<file path="config.mk">
export PLATFORM = asap7
export DESIGN_NAME = seq_detect_param
export DESIGN_NICKNAME = d
export VERILOG_FILES = /design/src/rtl/seq_detect_param.sv
export SDC_FILE = /design/constraint.sdc
export NUM_CORES = 1
export LEC_CHECK = 0
export BUFFER_PORTS_ARGS = -buffer_cell BUFx2_ASAP7_75t_R
export CAP_MARGIN = 20
export CORE_MARGIN = 1.2
export CORE_UTILIZATION = 40
export CORNER = BC
export DETAILED_ROUTE_END_ITERATION = 7
export GPL_ROUTABILITY_DRIVEN = 0
export PLACE_DENSITY = 0.66
export SLEW_MARGIN = 15
export SYNTH_ARGS = -nofsm -noshare
export SYNTH_HDL_FRONTEND = slang
export SYNTH_SLANG_ARGS = --single-unit
</file>
<file path="constraint.sdc">
# times in ps, capacitances in fF
create_clock -name clk -period 120 [get_ports clk]
set_input_delay 24 -clock clk [delete_from_list [all_inputs] [get_ports clk]]
set_output_delay 24 -clock clk [all_outputs]
set_load 5 [all_outputs]
</file>
<file path="src/rtl/seq_detect_param.sv">
// ============================================================================
// Module   : seq_detect_param
// Brief    : Parametrised serial pattern detector with runtime pattern load,
//            overlapping/non-overlapping match mode and registered find pulse.
//            Optional macro SD_MATCH_CNT_EN adds a saturating match counter.
// Revision : 1.0
// ============================================================================
`default_nettype none

module seq_detect_param #(
  parameter int                   PAT_LEN = 5,
  parameter logic [PAT_LEN-1:0]   PATTERN = 5'b10010,
  parameter bit                   OVERLAP = 1'b1,
  parameter int                   CNT_W   = 8
) (
  input  logic               clk,
  input  logic               rst,
  input  logic               data_valid,
  input  logic               data_in,
  input  logic               pat_load,
  input  logic [PAT_LEN-1:0] pat_in,
  output logic               find,
  output logic               busy_fill,
  output logic [CNT_W-1:0]   match_cnt
);

  localparam int FW = $clog2(PAT_LEN + 1);
  localparam logic [FW-1:0] FILL_FULL = FW'(PAT_LEN);
  localparam logic [FW-1:0] FILL_ARM  = FW'(PAT_LEN - 1);

  logic [PAT_LEN-1:0] pat_reg;
  logic [PAT_LEN-1:0] sr;
  logic [FW-1:0]      fill;
  logic [PAT_LEN-1:0] window;
  logic               accept;
  logic               match;

  assign accept = data_valid && !pat_load;
  assign window = {sr[PAT_LEN-2:0], data_in};
  // fill gating keeps stale or reset-state bits in sr from forming a match
  assign match  = accept && (window == pat_reg) && (fill >= FILL_ARM);

  always_ff @(posedge clk) begin
    if (rst) begin
      pat_reg   <= PATTERN;
      sr        <= '0;
      fill      <= '0;
      find      <= 1'b0;
      busy_fill <= 1'b1;
    end else if (pat_load) begin
      pat_reg   <= pat_in;
      fill      <= '0;
      find      <= 1'b0;
      busy_fill <= 1'b1;
    end else if (data_valid) begin
      sr   <= window;
      find <= match;
      if (match && !OVERLAP) begin
        fill      <= '0;
        busy_fill <= 1'b1;
      end else if (fill < FILL_FULL) begin
        fill      <= fill + FW'(1);
        busy_fill <= ((fill + FW'(1)) < FILL_FULL);
      end
    end else begin
      find <= 1'b0;
    end
  end

`ifdef SD_MATCH_CNT_EN
  logic [CNT_W-1:0] cnt_reg;

  always_ff @(posedge clk) begin
    if (rst || pat_load) begin
      cnt_reg <= '0;
    end else if (match && (cnt_reg != {CNT_W{1'b1}})) begin
      cnt_reg <= cnt_reg + CNT_W'(1);
    end
  end

  assign match_cnt = cnt_reg;
`else
  assign match_cnt = '0;
`endif

endmodule

`default_nettype wire

</file>
==> results of run 1 <==
==> layer usage <==
metal,part of all wire,vias up,track usage
M6,0,0,0
M7,0,-,0
M5,0.044,0,0.0180
M4,0.076,10,0.0197
M3,0.42,27,0.0671
M1,-,271,-
M2,0.44,327,0.0868
==> worst paths after layout <==
check                            end  slack (ps)
max                        busy_fill         0.3
min          pat_reg[0]$_SDFFE_PP0P_          10
max reg2reg          find$_SDFF_PP0_           2
min reg2reg       sr[2]$_SDFFE_PP0P_          46
==> Yosys cell counts (2+ instances only) <==
master	n	area (um2)
AND3x1	4	0.350
AO21x1	3	0.262
AOI211x1	3	0.525
BUFx2	8	0.583
BUFx3	2	0.175
DFFHQNx1	14	4.08
INVx1	7	0.306
NAND2x1	8	0.700
OA211x2	7	0.816
OAI21x1	3	0.350
OR2x2	2	0.175
OR3x1	2	0.175
XNOR2x1	2	0.350
XNOR2x2	2	0.321
==> metrics by stage <==
stage,util,std cells
after global placement,0.518,129
final,0.533,133
after CTS,0.532,133
after global routing,0.533,133
after detailed placement,0.518,129
after floorplan,-,81
==> repair_timing <==
item,CTS,global route
resized for setup,1,1
endpoints found under the setup margin,1,3
gates cloned,0,0
==> power breakdown <==
part | internal (mW) | switching [mW]
clock network | 0.0538 | 0.0614
registers | 0.184 | 0.00834
logic | 0.0385 | 0.0364
==> final cells by class <==
type	count	area (um2)
timing repair buffer	23	2.00
sequential	14	4.08
fill	144	11.3
tie	8	0.350
inverter	8	0.365
tap	36	1.05
clock buffer	4	0.335
multi-input combinational	40	4.68
==> critical path, delay by kind of cell (launching register included) <==
family,cells,cell delay [ps]
flops,1,41
buf+inv,2,23
==> cells by family after synthesis <==
group | count (synthesis)
buffers and inverters | 19
AO/OA/AOI/OAI | 16
flip-flops | 14
AND/OR/NAND/NOR | 19
XOR/XNOR | 5
other | 1
==> results by group, run 1 <==
Timing
  • Crit path time final: 120 ps
  • Worst slew pin tran: 41.1 ps
  • TNS Setup: 0 ps
  • Final setup fails: 0
  • WHS: 9.66 ps
  • Rel. slew slack: 0.871
  • PnR worst setup slack: 0.272 ps
  • Clock skew: 2.48 ps
  • Final hold violation count: 0
  • Max-slew violation count: 0
  • Unrepaired setup endpoints after global routing: yes
  • Fmax: roughly 8400 MHz
  • Final worst-path cycle share: 0.998

Critical path
  • Worst r2r src: sr[3]$_SDFFE_PP0P_
  • Setup crit end kind: primary output
  • Type of origin of the critical path: flop
  • CP Launch Point: busy_fill$_SDFFE_PP1P_
  • Worst setup path class: reg -> out
  • Worst path max stage delay: 41 ps
  • Critical path, cell by cell: INVx1, BUFx3
  • Arrival time at the worst endpoint: approximately 96 ps
  • Worst R2R Path Depth: 3
  • Crit-path slowest cell: DFFHQNx1
  • CP required: 96 ps
  • CP max FO: 2

Routing
  • Routed WL per cell: about 1.2 um
  • DRT Pass-1 Iters: 2
  • M4 routed WL: 12 um
  • M3 Routed Length: 67 um
  • Total number of vias: 635
  • DRC: 0
  • Final wirelength: 158 um
  • Final antenna-violating net count: 0
  • 1st-iter DRT viols: 15
  • M2 WL: 70 um
  • Vias per cell: between 4 and 5

Clock tree
  • Setup bufs post-CTS: 0
  • CTS tree: built
  • CTS Buf Count: 3
  • Max Root-Sink Buffers: 2
  • CTS root buf: BUFx2
  • Worst-path clk slew: approximately 20 ps
  • Clock Sink Count: 14
  • Htree depth: 1
  • Worst-skew pair later-pin latency: 32 ps
  • Hold_buf cts: 0

Synthesis
  • Mapped cell area: 10.0 um2
  • Synth Flop Type: DFFHQNx1
  • Post-synth cell types: 21
  • Simple-gate share of the synthesized area: 0.187
  • Largest family of logic cells by synthesized area: compound AO/OA/AOI/OAI gates
  • Flops & latches, synth: 14
  • Compound-Gate Fraction of Synth Area: 0.194
  • Mapped Cells: 74
  • Adder-cell share of the synthesized area: 0
  • Post-synthesis sequential area ratio: 0.406
  • Xor and xnor area share after synthesis: 0.0842
  • Yosys warns: 1
  • Synthesized area per cell: 0.136 um2
  • Async set or reset register ratio after synthesis: 0

Global route
  • Global route total overflow: 0
  • First-pass GRT wire length: 283 um
  • Vias in the first global route: 651
  • Total track usage: 0.0389
  • Largest net degree at the start of global routing: 9

Pwr
  • Tot Pwr: 0.383 mW
  • P_leak: 7.58 nW
  • PD cells: ~30000 mW/mm2
  • Peak supply drop: about 10 mV

Min path
  • Worst Hold Depth: 2
  • Worst hold path type: in -> reg
  • Hold path start: pat_in[0]

Floorplan
  • Rows: 18
  • Total core area: approximately 24 um2
  • Initial core utilization: 0.416
  • Top Ports: 20
  • Chip Height: 7.41 um
  • DIE AREA: 54.9 um2
  • Die width: approximately 7.4 um

Job
  • Max-Cap Viols: 0

Final layout
  • Commonest non-fill, non-tap cell in the layout: DFFHQNx1
  • Design area: 12.9 um2
  • Layout area overhead: 28.0%
  • Antenna diodes: 0
  • Most frequent cells in the layout: 14 x DFFHQNx1, 12 x BUFx2, 12 x BUFx3
  • Share of cells above drive strength 1: 0.412
  • Largest register FFs: 5
  • Final nets: around 110

Status
  • Outcome: complete, no violations

Place
  • Hpwl dp: 129 um
  • Pre-CTS setup slack: -2.04 ps
  • Placed cell areas: about 12 um2
  • Port bufs: 11
Note: power is estimated with default switching activity, not from simulation.
==> inputs of run 2 (changes only) <==
- GPL_TIMING_DRIVEN: unset -> 0
- SETUP_SLACK_MARGIN: unset -> 5.0
==> run 2 against run 1 <==
  * Die area is the same
  * Via count is 2.5% higher
  * Maximum frequency increased by 0.25%
  * Combinational power is 3% higher
  * Critical path type unchanged
  * Critical endpoint unchanged
==> results by group, run 2 (synthesis results as in run 1) <==
Status
  • Outcome: complete, no violations

Routing
  • DRC: 0
  • Total number of vias: 651
  • 1st-iter DRT viols: 12
  • Final wirelength: 154 um
  • Routed WL per cell: 1.14 um
  • DRT Pass-1 Iters: 2
  • Final antenna-violating net count: 0
  • Vias per cell: 4.82

Clock tree
  • Worst-path clk slew: 18 ps
  • Clock Sink Count: 14
  • CTS root buf: BUFx2
  • Worst-skew pair later-pin latency: ~31 ps
  • Max Root-Sink Buffers: 2
  • Htree depth: 1
  • CTS tree: built
  • CTS Buf Count: 3

Final layout
  • Largest register FFs: 5
  • Most frequent cells in the layout: 18 x BUFx2, 13 x DFFHQNx1, 10 x BUFx3
  • Design area: roughly 13 um2
  • Share of cells above drive strength 1: 0.434
  • Fin cells: around 140
  • Antenna diodes: 0
  • Final nets: 111
  • Commonest non-fill, non-tap cell in the layout: BUFx2
  • Layout area overhead: 27.9%
  • Filler cell count: 140

Floorplan
  • Initial core utilization: 0.416
  • Rows: 18
  • Chip Height: 7.41 um
  • DIE AREA: 54.9 um2
  • Total core area: 24.1 um2
  • Top Ports: 20
  • Die width: between 7 and 8 um

Timing
  • Worst slew pin tran: 41.5 ps
  • Fmax: 8370 MHz
  • Final worst-path cycle share: 0.995
  • PnR worst setup slack: 0.569 ps
  • Clock skew: 1.14 ps
  • Final hold violation count: 0
  • Crit path time final: 119 ps
  • Unrepaired setup endpoints after global routing: yes
  • Final setup fails: 0
  • TNS Setup: 0 ps
  • Rel. slew slack: 0.870
  • Max-slew violation count: 0

Critical path
  • Family with the most delay on the worst path: flip-flops
  • Worst setup path class: reg -> out
  • Worst path max stage delay: 40 ps
  • CP required: 96 ps
  • Critical path, cell by cell: INVx1, BUFx3
  • Buf/Inv on CP: 2
  • Arrival time at the worst endpoint: 95 ps
  • Setup crit end kind: primary output
  • Type of origin of the critical path: flop
  • CP max FO: 2
  • Crit-path slowest cell: DFFHQNx1

Global route
  • Vias in the first global route: 640
  • Largest net degree at the start of global routing: 11
  • Global route total overflow: 0
  • First-pass GRT wire length: approximately 270 um
  • Total track usage: 0.0372

Place
  • Placed cell areas: 12.1 um2
  • Hpwl dp: 122 um
  • Inst Count DP: 126
  • Port bufs: 9
  • Pre-CTS setup slack: -6.49 ps

Pwr
  • Gate power share: 0.214
  • Part of the power in registers: 0.538
  • Peak supply drop: just over 10 mV
  • Switching Share: 0.278
  • Clock share of power: 0.248
  • P_leak: ~7.5 nW
  • Power Internal: around 0.26 mW
  • Switch Pwr: 0.0998 mW
  • PD cells: 27900 mW/mm2

Min path
  • Worst hold path type: in -> reg

Job
  • Max-Cap Viols: 0
run 2: path summary, 6_finish.rpt:
kind	startpoint	to	depth (start not counted)	slack, ps
setup / recovery	busy_fill$_SDFFE_PP1P_	busy_fill	2	0.6
setup reg to reg	sr[3]$_SDFFE_PP0P_	find$_SDFF_PP0_	3	2
hold / removal	rst	sr[3]$_SDFFE_PP0P_	2	2
hold reg to reg	sr[2]$_SDFFE_PP0P_	sr[2]$_SDFFE_PP0P_	1	45
run 2: area by class of cell:
cell class | instances | area (um2) | area share
Tap cell | 36 | 1.05 | 0.0817
Clock buffer | 3 | 0.219 | 0.0170
Timing Repair Buffer | 15 | 1.21 | 0.0942
Sequential cell | 14 | 4.10 | 0.319
Buffer | 11 | 0.875 | 0.0681
Inverter | 8 | 0.365 | 0.0284
Tie cell | 8 | 0.350 | 0.0272
Multi-Input combinational cell | 40 | 4.68 | 0.364
run 2: per-layer routing:
metal	wire (um)	up-vias	track usage
M7	0	-	0
M6	0	0	0
M5	6	0	0.0135
M4	15	10	0.0256
M3	65	33	0.0610
M2	67	330	0.0844
M1	-	278	-
run 2: what timing repair did:
item | in CTS | in global routing
setup buffers | 2 | 4
gates resized for setup | 2 | 1
endpoints found under the hold margin | 0 | 0
pin swaps | 0 | 2
cloned | 0 | 0
setup endpoints to repair | 3 | 4
hold buffers | 0 | 0
run 2: metrics by stage:
stage / hold slack, ps / power, mW / utilization
6_report: 2.35 / 0.359 / 0.532
5_1_grt: 2.26 / 0.369 / 0.532
4_1_cts: 2.56 / 0.355 / 0.517
3_5_place_dp: 37.9 / 0.269 / 0.499
3_3_place_gp: 37.9 / 0.269 / 0.499
2_1_floorplan: 19.3 / 0.258 / -
run 2: worst reg2reg max path: stages (launching register included):
cell and delay (ps):
DFFHQNx1 45, XNOR2x1 20, AND4x1 25, AND5x2 23
run 2: power by group through the flow:
stage | clock, mW | combinational, mW | sequential (mW)
finish | 0.0888 | 0.0769 | 0.193
global route | 0.0941 | 0.0814 | 0.193
global placement | 0 | 0.0684 | 0.200
floorplan | 0 | 0.0589 | 0.199
CTS | 0.0897 | 0.0718 | 0.193
detailed placement | 0 | 0.0688 | 0.200
==> inputs of run 3 (changes only) <==
- CELL_PAD_IN_SITES_DETAIL_PLACEMENT: unset -> 1
- CELL_PAD_IN_SITES_GLOBAL_PLACEMENT: unset -> 1
- CORE_UTILIZATION: 40 -> 36
- PLACE_DENSITY: 0.66 -> unset
- PLACE_DENSITY_LB_ADDON: unset -> 0.1
==> run 3 against run 2 <==
  * The flow now finishes with violations (setup timing)
  * Clock skew is 0.54 ps higher
  * Clock power grew 28%
  * Flip-flop and latch count is the same
  * Die area increased by 7.4%
  * Final cell count unchanged
  * Sequential share of layout area grew 0.14 points
  * Via count increased by 1.2%
  * Hold slack got worse by 0.27 ps
  * First-iteration DRC count is 17% lower
  * Count of clock-buffer cells in the layout up 1
  * Register-to-register slack got worse by 2 ps
  * Combinational power is 6.5% lower
  * Critical endpoint unchanged
  * Largest power group unchanged
==> results by group, run 3 (synthesis results as in run 1) <==
Status
  • Outcome: finished, violations left
  • Failing checks: setup timing

Routing
  • DRC: 0
  • Routed WL per cell: 1.24 um
  • Vias per cell: about 4.9
  • Final antenna-violating net count: 0
  • Final wirelength: about 170 um
  • Total number of vias: 659
  • 1st-iter DRT viols: 10
  • DRT Pass-1 Iters: 2

Global route
  • Global route total overflow: 0
  • First-pass GRT wire length: 284 um
  • Vias in the first global route: 632
  • Largest net degree at the start of global routing: 11
  • Most used routing layer in global routing: M2
  • M3 usage: 0.0683
  • Total track usage: 0.0390
  • M2 Track Usage GR: 0.0826
  • GRT M4 Usage: 0.0247

Critical path
  • Critical path, cell by cell: INVx1, BUFx3
  • Arrival time at the worst endpoint: 97 ps
  • Type of origin of the critical path: flop
  • Buf/Inv on CP: 2
  • CP required: 96 ps
  • Crit-path slowest cell: DFFHQNx1
  • Worst path max stage delay: 41 ps
  • CP max FO: 2
  • Setup crit end kind: primary output
  • Family with the most delay on the worst path: flip-flops
  • FF-to-FF setup slack: -0.2 ps
  • Worst setup path class: reg -> out

Final layout
  • Layout area overhead: 26.8%
  • Share of cells above drive strength 1: 0.412
  • Filler cell count: 194
  • Most frequent cells in the layout: 18 x BUFx2, 14 x DFFHQNx1, 8 x NAND2x1, 8 x TIELOx1
  • Fin cells: 135
  • Largest register FFs: 5
  • Final nets: 108
  • Commonest non-fill, non-tap cell in the layout: BUFx2
  • Antenna diodes: 0

Place
  • Pre-CTS setup slack: -6.98 ps
  • Port bufs: 9
  • Hpwl dp: 131 um
  • Inst Count DP: 128

Pwr
  • PD cells: 29800 mW/mm2
  • Peak supply drop: 8.55 mV
  • P_leak: 7.34 nW
  • Tot Pwr: approximately 0.38 mW

Clock tree
  • Hold_buf cts: 0
  • CTS Buf Count: 3
  • Max Root-Sink Buffers: 2
  • CTS root buf: BUFx2
  • Worst-path clk slew: 19 ps
  • Worst-skew pair later-pin latency: 32 ps
  • CTS tree: built
  • Htree depth: 1
  • Clock Sink Count: 14

Timing
  • TNS Setup: -1.15 ps
  • Final hold violation count: 0
  • Final worst-path cycle share: 1.01
  • Final setup fails: 2
  • Clock skew: around 1.7 ps
  • Unrepaired setup endpoints after global routing: yes
  • PnR worst setup slack: -0.928 ps
  • WHS: 2.08 ps
  • Crit path time final: 121 ps
  • Max-slew violation count: 0
  • Rel. slew slack: 0.871
  • Fmax: 8270 MHz
  • Worst slew pin tran: 41.4 ps

Floorplan
  • DIE AREA: roughly 59 um2
  • Die width: about 7.7 um
  • Top Ports: 20
  • Rows: 19
  • Total core area: 26.9 um2
  • Chip Height: 7.68 um
  • Initial core utilization: 0.374

Job
  • Max-Cap Viols: 0

Min path
  • Worst hold path type: in -> reg
-- run 3: final timing paths --
kind / start / to / cells past startpoint
worst max-delay path: busy_fill$_SDFFE_PP1P_ / busy_fill / 2
worst min-delay path: rst / sr[2]$_SDFFE_PP0P_ / 2
worst max register to register: pat_reg[1]$_SDFFE_PP1P_ / find$_SDFF_PP0_ / 3
worst min register to register: sr[3]$_SDFFE_PP0P_ / sr[3]$_SDFFE_PP0P_ / 1
-- run 3: per-layer routing --
layer / vias to the layer above / part of all wire / wire [um]
M3: 31 / 0.46 / 76
M4: 17 / 0.084 / 14
M1: 273 / - / -
M5: 0 / 0.060 / 10
M7: - / 0 / 0
M2: 338 / 0.40 / 66
M6: 0 / 0 / 0
-- run 3: layout make-up --
| cell class | instances | area [um2] | area share |
|---|---|---|---|
| multi-input cells | 40 | 4.68 | 0.367 |
| flip-flops and latches | 14 | 4.08 | 0.320 |
| repair buffers | 12 | 0.948 | 0.0744 |
| plain buffers | 11 | 0.875 | 0.0686 |
| tie cells | 8 | 0.350 | 0.0275 |
| clock buffers | 4 | 0.335 | 0.0263 |
| well taps | 38 | 1.11 | 0.0870 |
| inverters | 8 | 0.365 | 0.0286 |
-- run 3: metrics by stage --
stage,util,area [um2]
2_1_floorplan,-,10.4
3_3_place_gp,0.451,12.1
3_5_place_dp,0.451,12.1
4_1_cts,0.471,12.7
5_1_grt,0.474,12.7
6_report,0.474,12.7
-- run 3: where the power goes --
group / switching [mW] / internal [mW]
registers: 0.00899 / 0.184
logic: 0.0356 / 0.0363
clock network: 0.0607 / 0.0538
total: 0.105 / 0.274
-- run 3: what timing repair did --
item	in CTS	in global routing
setup buffers	2	1
setup endpoints to repair	3	4
pin swaps	0	1
gates resized for setup	2	0
